--- src/rtl/rle_bit_encoder_pkg.sv ---
// Shared definitions for the run-length bit encoder: default sizes,
// FSM state encoding and record layout {bit, len}.
package rle_bit_encoder_pkg;

  localparam int CNT_W_DEF      = 8;
  localparam int FIFO_DEPTH_DEF = 4;
  localparam int REC_W_DEF      = CNT_W_DEF + 1;

  typedef enum logic {
    ST_IDLE = 1'b0,
    ST_RUN  = 1'b1
  } state_t;

  function automatic int rec_w(input int cnt_w);
    return cnt_w + 1;
  endfunction

endpackage

--- src/rtl/rle_fifo.sv ---
// Synchronous first-word-fall-through FIFO; the head word is driven
// combinationally from storage and reads zero while empty.
module rle_fifo #(
  parameter int W     = 9,
  parameter int DEPTH = 4
) (
  input  logic                       clk,
  input  logic                       rst_n,
  input  logic                       push,
  input  logic [W-1:0]               din,
  input  logic                       pop,
  output logic [W-1:0]               dout,
  output logic [$clog2(DEPTH):0]     level,
  output logic                       full,
  output logic                       empty
);

  localparam int AW = $clog2(DEPTH);
  localparam int LW = AW + 1;

  logic [W-1:0]  mem [DEPTH];
  logic [AW-1:0] wr_ptr;
  logic [AW-1:0] rd_ptr;
  logic [LW-1:0] level_q;
  logic          do_push;
  logic          do_pop;

  assign full  = (level_q == LW'(DEPTH));
  assign empty = (level_q == '0);

  // A full FIFO still accepts a push when the head leaves on the same edge.
  assign do_pop  = pop && !empty;
  assign do_push = push && (!full || do_pop);

  always_ff @(posedge clk or negedge rst_n) begin
    if (!rst_n) begin
      wr_ptr  <= '0;
      rd_ptr  <= '0;
      level_q <= '0;
    end else begin
      if (do_push) wr_ptr <= wr_ptr + AW'(1);
      if (do_pop)  rd_ptr <= rd_ptr + AW'(1);
      case ({do_push, do_pop})
        2'b10:   level_q <= level_q + LW'(1);
        2'b01:   level_q <= level_q - LW'(1);
        default: level_q <= level_q;
      endcase
    end
  end

  always_ff @(posedge clk) begin
    if (do_push) mem[wr_ptr] <= din;
  end

  assign dout  = empty ? '0 : mem[rd_ptr];
  assign level = level_q;

endmodule

--- src/rtl/rle_bit_encoder.sv ---
// Run-length encoder for a sample-enabled serial bit stream; closed runs
// are queued as {bit, len} records and drained over valid/ready.
module rle_bit_encoder
  import rle_bit_encoder_pkg::*;
#(
  parameter int CNT_W      = CNT_W_DEF,
  parameter int FIFO_DEPTH = FIFO_DEPTH_DEF
) (
  input  logic                          clk,
  input  logic                          rst_n,
  input  logic                          in_bit,
  input  logic                          in_en,
  input  logic                          flush,
  output logic                          out_valid,
  input  logic                          out_ready,
  output logic                          out_bit,
  output logic [CNT_W-1:0]              out_len,
  output logic [$clog2(FIFO_DEPTH):0]   fifo_level,
  output logic                          overflow,
  output state_t                        state_dbg
);

  // Handshake: a record transfers on every rising edge where out_valid and
  // out_ready are both high; out_* stay put while valid waits for ready.

  localparam int              REC_W  = rec_w(CNT_W);
  localparam logic [CNT_W-1:0] MAXLEN = '1;

  state_t           state_q, state_d;
  logic             cur_bit_q, cur_bit_d;
  logic [CNT_W-1:0] run_len_q, run_len_d;
  logic             overflow_q;

  logic             emit;
  logic [REC_W-1:0] emit_rec;
  logic [REC_W-1:0] head_rec;
  logic             fifo_full;
  logic             fifo_empty;
  logic             pop;

  always_ff @(posedge clk or negedge rst_n) begin
    if (!rst_n) begin
      state_q   <= ST_IDLE;
      cur_bit_q <= 1'b0;
      run_len_q <= '0;
    end else begin
      state_q   <= state_d;
      cur_bit_q <= cur_bit_d;
      run_len_q <= run_len_d;
    end
  end

  always_comb begin
    state_d   = state_q;
    cur_bit_d = cur_bit_q;
    run_len_d = run_len_q;
    emit      = 1'b0;
    emit_rec  = {cur_bit_q, run_len_q};
    case (state_q)
      ST_IDLE: begin
        if (in_en) begin
          cur_bit_d = in_bit;
          run_len_d = CNT_W'(1);
          state_d   = ST_RUN;
        end
      end
      ST_RUN: begin
        if (flush) begin
          // Flush wins over the sample's own run logic, so one emit at most.
          emit = 1'b1;
          if (in_en) begin
            cur_bit_d = in_bit;
            run_len_d = CNT_W'(1);
          end else begin
            run_len_d = '0;
            state_d   = ST_IDLE;
          end
        end else if (in_en) begin
          if (in_bit != cur_bit_q) begin
            emit      = 1'b1;
            cur_bit_d = in_bit;
            run_len_d = CNT_W'(1);
          end else if (run_len_q == MAXLEN) begin
            emit      = 1'b1;
            run_len_d = CNT_W'(1);
          end else begin
            run_len_d = run_len_q + CNT_W'(1);
          end
        end
      end
      default: state_d = ST_IDLE;
    endcase
  end

  assign pop = out_valid && out_ready;

  rle_fifo #(
    .W     (REC_W),
    .DEPTH (FIFO_DEPTH)
  ) u_fifo (
    .clk   (clk),
    .rst_n (rst_n),
    .push  (emit),
    .din   (emit_rec),
    .pop   (pop),
    .dout  (head_rec),
    .level (fifo_level),
    .full  (fifo_full),
    .empty (fifo_empty)
  );

  // Sticky until reset: records lost when the buffer was full and not draining.
  always_ff @(posedge clk or negedge rst_n) begin
    if (!rst_n) begin
      overflow_q <= 1'b0;
    end else if (emit && fifo_full && !pop) begin
      overflow_q <= 1'b1;
    end
  end

  assign out_valid          = !fifo_empty;
  assign {out_bit, out_len} = head_rec;
  assign overflow           = overflow_q;
  assign state_dbg          = state_q;

endmodule

--- config.mk ---
export PLATFORM = asap7
export DESIGN_NAME = rle_bit_encoder
export DESIGN_NICKNAME = d
export VERILOG_FILES = /design/src/rtl/rle_bit_encoder_pkg.sv /design/src/rtl/rle_fifo.sv /design/src/rtl/rle_bit_encoder.sv
export SDC_FILE = /design/constraint.sdc
export NUM_CORES = 1
export LEC_CHECK = 0
export BUFFER_PORTS_ARGS = -buffer_cell BUFx2_ASAP7_75t_R
export CAP_MARGIN = 25
export CORE_ASPECT_RATIO = 1.25
export CORE_MARGIN = 3
export CORE_UTILIZATION = 50
export CORNER = TC
export DETAILED_ROUTE_END_ITERATION = 10
export PLACE_DENSITY = 0.7
export REMOVE_ABC_BUFFERS = 1
export SLEW_MARGIN = 20
export SYNTH_ARGS = -nofsm -noshare
export SYNTH_HDL_FRONTEND = slang
export SYNTH_SLANG_ARGS = --single-unit
--- constraint.sdc ---
# times in ps, capacitances in fF
create_clock -name clk -period 370 [get_ports clk]
set_input_delay 18.5 -clock clk [delete_from_list [all_inputs] [get_ports clk]]
set_output_delay 18.5 -clock clk [all_outputs]
set_load 1 [all_outputs]
==> results of run 1 <==
==> where the power goes <==
part,switching (uW),internal [uW]
Clock,52.3,20.0
Sequential,67.2,297
Combinational,183,261
==> area by class of cell <==
class	instances	area share, %
Multi-Input combinational cell	185	44.4
Sequential cell	54	38.3
Timing Repair Buffer	38	6.39
Tap cell	72	4.65
Inverter	34	3.29
Tie cell	18	1.74
Clock buffer	6	1.07
Clock inverter	1	0.161
==> per-stage QoR <==
step / instance area, um^2 / worst slack, ps / std cells / power [uW]
after floorplan: 39.6 / 30.1 / 291 / 730
after global placement: 43.9 / 31.2 / 391 / 815
after detailed placement: 43.9 / 27.1 / 391 / 821
after CTS: 45.2 / 18.3 / 408 / 888
after global routing: 45.2 / 6.80 / 408 / 918
final: 45.2 / 16.1 / 408 / 880
==> worst min-delay path, stage by stage <==
cell and delay (ps):
BUFx2 21, AND3x1 19, XNOR2x2 25
==> cell usage in the layout (no fill, tap or decap), types with 9 or more instances in the layout <==
cell	synthesis	layout
AND2x2	11	11
AND2x4	16	16
AO21x1	9	9
AOI21x1	24	24
BUFx2	14	35
DFFASRHQNx1	18	18
DFFHQNx1	36	36
INVx1	34	34
NAND2x1	35	35
OA211x2	20	20
OA21x2	26	26
TIEHIx1	1	18
==> flip-flops by register name, summed over array words and instances, names as in the netlist <==
register       count
u_fifo.wr_ptr      2
u_fifo.level       3
u_fifo.rd_ptr      2
state_dbg          1
u_fifo.mem        36
cur_bit_q          1
run_len_q          8
overflow           1
==> cell families (layout without fill, tap and decap cells) <==
family / Yosys count / after routing / share of synthesized area, %
and+or+nand+nor: 94 / 94 / 23.6
AOI/OAI and AO/OA: 82 / 82 / 21.8
buffers and inverters: 56 / 79 / 8.69
DFF: 54 / 54 / 42.3
xor gates and xnor gates: 9 / 9 / 3.52
other: 1 / 18 / 0.107
==> timing repair <==
action | CTS | global route
endpoints found under the setup margin | 0 | 0
setup buffers | 0 | 0
hold buffers | 10 | 0
hold endpoints to repair | 21 | 0
==> how the worst min path moves through the flow <==
stage | start | end | slack [ps] | cells after the start
2_1_floorplan | rst_n | cur_bit_q | -3 | 0
3_3_place_gp | rst_n | overflow | 31 | 1
3_5_place_dp | rst_n | overflow | 32 | 1
4_1_cts | out_ready | u_fifo.rd_ptr[1] | 2 | 3
5_1_grt | out_ready | u_fifo.rd_ptr[1] | 0.1 | 3
6_report | out_ready | u_fifo.rd_ptr[1] | 3 | 3
==> routing by layer <==
| layer | share of wire, % | track usage, % |
|---|---|---|
| M2 | 37 | 8.11 |
| M7 | 0 | 0 |
| M5 | 2.3 | 1.08 |
| M3 | 53 | 8.70 |
| M6 | 0 | 0 |
| M4 | 8.0 | 1.47 |
==> out/results.ini, run 1 <==
[global_routing]
grt_max_degree = 38
grt_pass1_wl_um = 1180
grt_overflow = 0
first_global_vias = 2383
grt_usage_pct = 4.03

[sta]
finalMaxSlewViolations = 0
tns_ps = 0
worst_hold_slack_ps = 2.81
worst_pin_slew_ps = 113
rsz0062_at_grt = no
fin_crit_sh_pct = 95.7
final-setup-viol-count = 0
hold_viol = 0
max_freq_mhz = 2830
fin_skew_ps = 6.29
slew_headroom_pct = 64.7
post-route-min-period_ps = 354

[floorplan]
die_area_um2 = 227
start_util_pct = 52.4
rows = 36
core_area_um2 = 78.2
io_pins = 21
die_h_um = 16.1
fp.dieW_um = 14.1

[power_and_ir_drop]
power_density_nw_per_um2 = 19500
peakVddDrop_mv = 3.63
power_leakage_uw = 0.0329

[logic_synthesis]
synth_area_um2 = 41.0
synth.yosys.seq_area_share_pct = 42.3
yosys-top-cells-area = DFFHQNx1 26%, DFFASRHQNx1 17%, NAND2x1 7.5%
synth_async_sr_flop_share_pct = 33.3
avgSynthCellArea_um2 = 0.138
synth_top_area_share_pct = 25.6
synthCells = 296
ys_types = 28
dominantRegCellSynth = DFFHQNx1
synth_top_area_cell = DFFHQNx1
ys_ff_latch = 54
synth_commonest_cells = 36 x DFFHQNx1, 35 x NAND2x1, 34 x INVx1
yosysMostFrequentCell = DFFHQNx1
ys_warn_count = 1

[critical_path]
crit_buf_inv = 0
path_max_fanout = 12
crit_end = u_fifo.mem[1][3]
worstReg2RegStart = run_len_q[0]
cp_slowest_stage_delay_ps = 93
crit_chain = OR4x1 > OA211x2 > OR5x1 > AND2x2 > AOI21x1
r2r-end = u_fifo.mem[1][3]
path_depth = 5
critical_path.startpoint = run_len_q[0]
cpMaxStageDelayCell = OR5x1
crit_family = simple AND/OR/NAND/NOR gates
crit_arrival_ps = 397
worstPathRequired_ps = 413
critical_path_class = register to register
end_kind = register
r2r_cells = 5
rrSetupSlack_ps = 16
start_kind = register

[cells_and_area]
final-seq-area_um2 = 17.3
nets = 342
utilization_pct = 57.8
fillCellCount = 453
drive_above_1_share_pct = 38.4
multiInputGateArea_um2 = 20.0
syn2layout_area_growth_pct = 10.3
n_antenna_cell = 0

[detailed_routing]
drt-vias-per-instance = 6.25
route.antenna.remaining_nets = 0
m4_length_um = 59
wl_um = 739
remaining_drc_errors = 0
wl_m2_um = 271
drtIter0Drc = 51
vias = 2552
wl_m3_um = 391
wl_per_cell_um = 1.81
first_pass_iters = 4

[clock_network]
clock_sinks = 54
clk_pin_slew_ps = 46
cts_buffer_depth = 2
numCtsBuffers = 5
cts_root_buf = BUFx2
clock_latency_ps = 58
htreeDepth = 2
ctsResizeCount = 0
cts_tree = built

[outcome]
status = finished, final reports clean

[min_path]
hold_path_class = input port to register

[placed_design]
hpwlAfterDp_um = 563
port_buffers = 20
globalplace.congestion = 0.538

[run]
max_cap_violations = 0

(Power assumes the default switching activity.)
==> run 2, diff against run 1 <==
Settings changed: ABC_AREA from default to 1.
==> out/results.ini, run 2 <==
[cells_and_area]
largest-register = u_fifo.mem  ; unchanged
layout_commonest_cell = AO21x1  ; was DFFHQNx1
largest_reg_flops = 36  ; unchanged
drive_above_1_share_pct = 24.5  ; was 38.4%
nets = 344  ; was 342
n_antenna_cell = 0  ; unchanged
syn2layout_area_growth_pct = 11.6  ; was 10.3%
final_cell_mix = 68 x AO21x1, 44 x NOR2x1, 36 x BUFx2, 36 x DFFHQNx1, 32 x INVx1  ; was 36 x DFFHQNx1, 35 x NAND2x1, 35 x BUFx2

[sta]
worst_slack_ps = 63.6  ; was 16.1 ps
worst_pin_slew_ps = 130  ; was 113 ps
rsz0062_at_grt = no  ; unchanged
final-setup-viol-count = 0  ; unchanged
slew_headroom_pct = 59.4  ; was 64.7%
tns_ps = 0  ; unchanged
post-route-min-period_ps = 306  ; was 354 ps
fin_crit_sh_pct = 82.8  ; was 95.7%
hold_viol = 0  ; unchanged
fin_skew_ps = 8.72  ; was 6.29 ps
finalMaxSlewViolations = 0  ; unchanged
max_freq_mhz = 3260  ; was 2830 MHz

[logic_synthesis]
ys_ff_latch = 54  ; unchanged
synth.yosys.seq_area_share_pct = 43.9  ; was 42.3%
synth_top_area_cell = DFFHQNx1  ; unchanged
synth_area_um2 = 39.5  ; was 41.0 um^2
yosysMostFrequentCell = AO21x1  ; was DFFHQNx1
avgSynthCellArea_um2 = 0.136  ; was 0.138 um^2
synthCells = 291  ; was 296
yosys-top-cells-area = DFFHQNx1 27%, DFFASRHQNx1 17%, AO21x1 15%  ; was DFFHQNx1 26%, DFFASRHQNx1 17%, NAND2x1 7.5%
synth_top_area_share_pct = 26.6  ; was 25.6%
synth_async_sr_flop_share_pct = 33.3  ; unchanged
ys_warn_count = 1  ; unchanged
dominantRegCellSynth = DFFHQNx1  ; unchanged
ys_types = 22  ; was 28
synth_commonest_cells = 68 x AO21x1, 44 x NOR2x1, 36 x DFFHQNx1  ; was 36 x DFFHQNx1, 35 x NAND2x1, 34 x INVx1

[critical_path]
rrSetupSlack_ps = 84  ; was 16 ps
r2r_cells = 8  ; was 5
critical_path_class = register to primary output  ; was register to register
start_kind = register  ; unchanged
worstReg2RegStart = run_len_q[0]  ; unchanged
crit_arrival_ps = 288  ; was 397 ps
r2r-end = u_fifo.level[0]  ; was u_fifo.mem[1][3]
worstPathRequired_ps = 352  ; was 413 ps
end_kind = primary output  ; was register
path_max_fanout = 18  ; was 12

[clock_network]
clock_sinks = 54  ; unchanged
cts_buffer_depth = 2  ; unchanged
numCtsBuffers = 5  ; unchanged
cts_root_buf = BUFx2  ; unchanged
cts_tree = built  ; unchanged
clock_latency_ps = 61  ; was 58 ps
clk_pin_slew_ps = 54  ; was 46 ps
cts_setup_buffers = 0  ; unchanged
htreeDepth = 2  ; unchanged

[global_routing]
first_global_vias = 2310  ; was 2383
grt_pass1_wl_um = 1090  ; was 1180 um
grt_usage_pct = 3.76  ; was 4.03%
grt_overflow = 0  ; unchanged
busiest_layer = M3  ; unchanged
m4_usage_pct = 1.49  ; was 1.47%
m3_usage_pct = 7.97  ; was 8.70%
use_m2_pct = 7.95  ; was 8.11%
grt_max_degree = 20  ; was 38

[min_path]
hold_path_class = input port to asynchronous set/reset pin  ; was input port to register

[detailed_routing]
first_pass_iters = 2  ; was 4
wl_per_cell_um = 1.63  ; was 1.81 um
route.antenna.remaining_nets = 0  ; unchanged
drt-vias-per-instance = 5.90  ; was 6.25
wl_um = 667  ; was 739 um
drtIter0Drc = 71  ; was 51
remaining_drc_errors = 0  ; unchanged
vias = 2414  ; was 2552

[run]
max_cap_violations = 0  ; unchanged

[power_and_ir_drop]
power_leakage_uw = 0.0337  ; was 0.0329 uW
power_uw = 711  ; was 880 uW
power_density_nw_per_um2 = 16100  ; was 19500 nW/um^2
peakVddDrop_mv = 3.73  ; was 3.63 mV

[floorplan]
die_h_um = 15.9  ; was 16.1 um
start_util_pct = 53.0  ; was 52.4%
rows = 35  ; was 36
die_area_um2 = 222  ; was 227 um^2
io_pins = 21  ; unchanged
core_area_um2 = 74.5  ; was 78.2 um^2
fp.dieW_um = 13.9  ; was 14.1 um

[placed_design]
globalplace.congestion = 0.526  ; was 0.538
hpwlAfterDp_um = 474  ; was 563 um
port_buffers = 20  ; unchanged
place_ws_ps = 90.5  ; was 27.1 ps

[outcome]
status = finished, final reports clean  ; unchanged

run 2: where the power goes:
| part | internal (uW) | leakage, uW | switching, uW | total [uW] |
|---|---|---|---|---|
| clock network | 47.6 | 0.00135 | 58.3 | 106 |
| logic | 167 | 0.0213 | 167 | 334 |
| registers | 236 | 0.0110 | 35.2 | 271 |
run 2: critical path: stages (launching register included):
cell and delay (ps):
DFFASRHQNx1 70, INVx1 55, AO21x1 40, AO21x1 24, AOI21x1 14, BUFx2 23
run 2: worst max path at each step:
stage | from | end | slack [ps] | cells after the start
after floorplan | u_fifo.level[1] | u_fifo.level[0] | 80 | 5
after global placement | run_len_q[0] | u_fifo.level[0] | 95 | 8
after detailed placement | run_len_q[0] | u_fifo.level[0] | 91 | 8
after CTS | u_fifo.rd_ptr[1] | out_len[0] | 63 | 5
after global routing | u_fifo.rd_ptr[1] | out_len[7] | 48 | 5
final | u_fifo.rd_ptr[1] | out_len[0] | 64 | 5
run 2: cell families after synthesis:
| kind of cell | count (synthesis) | share of synthesized area, % |
|---|---|---|
| flip-flops | 54 | 43.9 |
| XOR/XNOR | 6 | 2.44 |
| AO/OA/AOI/OAI | 102 | 24.7 |
| other | 1 | 0.111 |
| buffers and inverters | 44 | 8.13 |
| AND/OR/NAND/NOR | 84 | 20.7 |
run 2: repair_timing:
action / CTS / global route
hold buffers: 11 / 0
gates resized for setup: 0 / 0
hold endpoints to repair: 22 / 0
run 2: routing by layer:
metal / routed length (um) / vias up
M1: - / 1015
M2: 267 / 1309
M3: 337 / 79
M4: 54 / 11
M5: 7 / 0
M6: 0 / 0
M7: 0 / -
run 2: layout make-up:
| cell class | count | area [um^2] |
|---|---|---|
| Tap cell | 70 | 2.04 |
| Fill cell | 449 | 30.4 |
| Clock buffer | 7 | 0.919 |
| Tie cell | 18 | 0.787 |
| Inverter | 33 | 1.46 |
| Multi-Input combinational cell | 192 | 18.9 |
| Timing Repair Buffer | 34 | 2.52 |
| Clock inverter | 1 | 0.117 |
| Sequential cell | 54 | 17.3 |
run 2: through the flow:
step	cells	util [%]	area, um^2	hold slack, ps
6_report	409	59.1	44.1	3.71
5_1_grt	409	59.1	44.1	4.29
4_1_cts	409	59.1	44.1	4.52
3_5_place_dp	390	56.7	42.2	32.7
3_3_place_gp	390	56.7	42.2	31.8
2_1_floorplan	297	-	38.5	-2.66
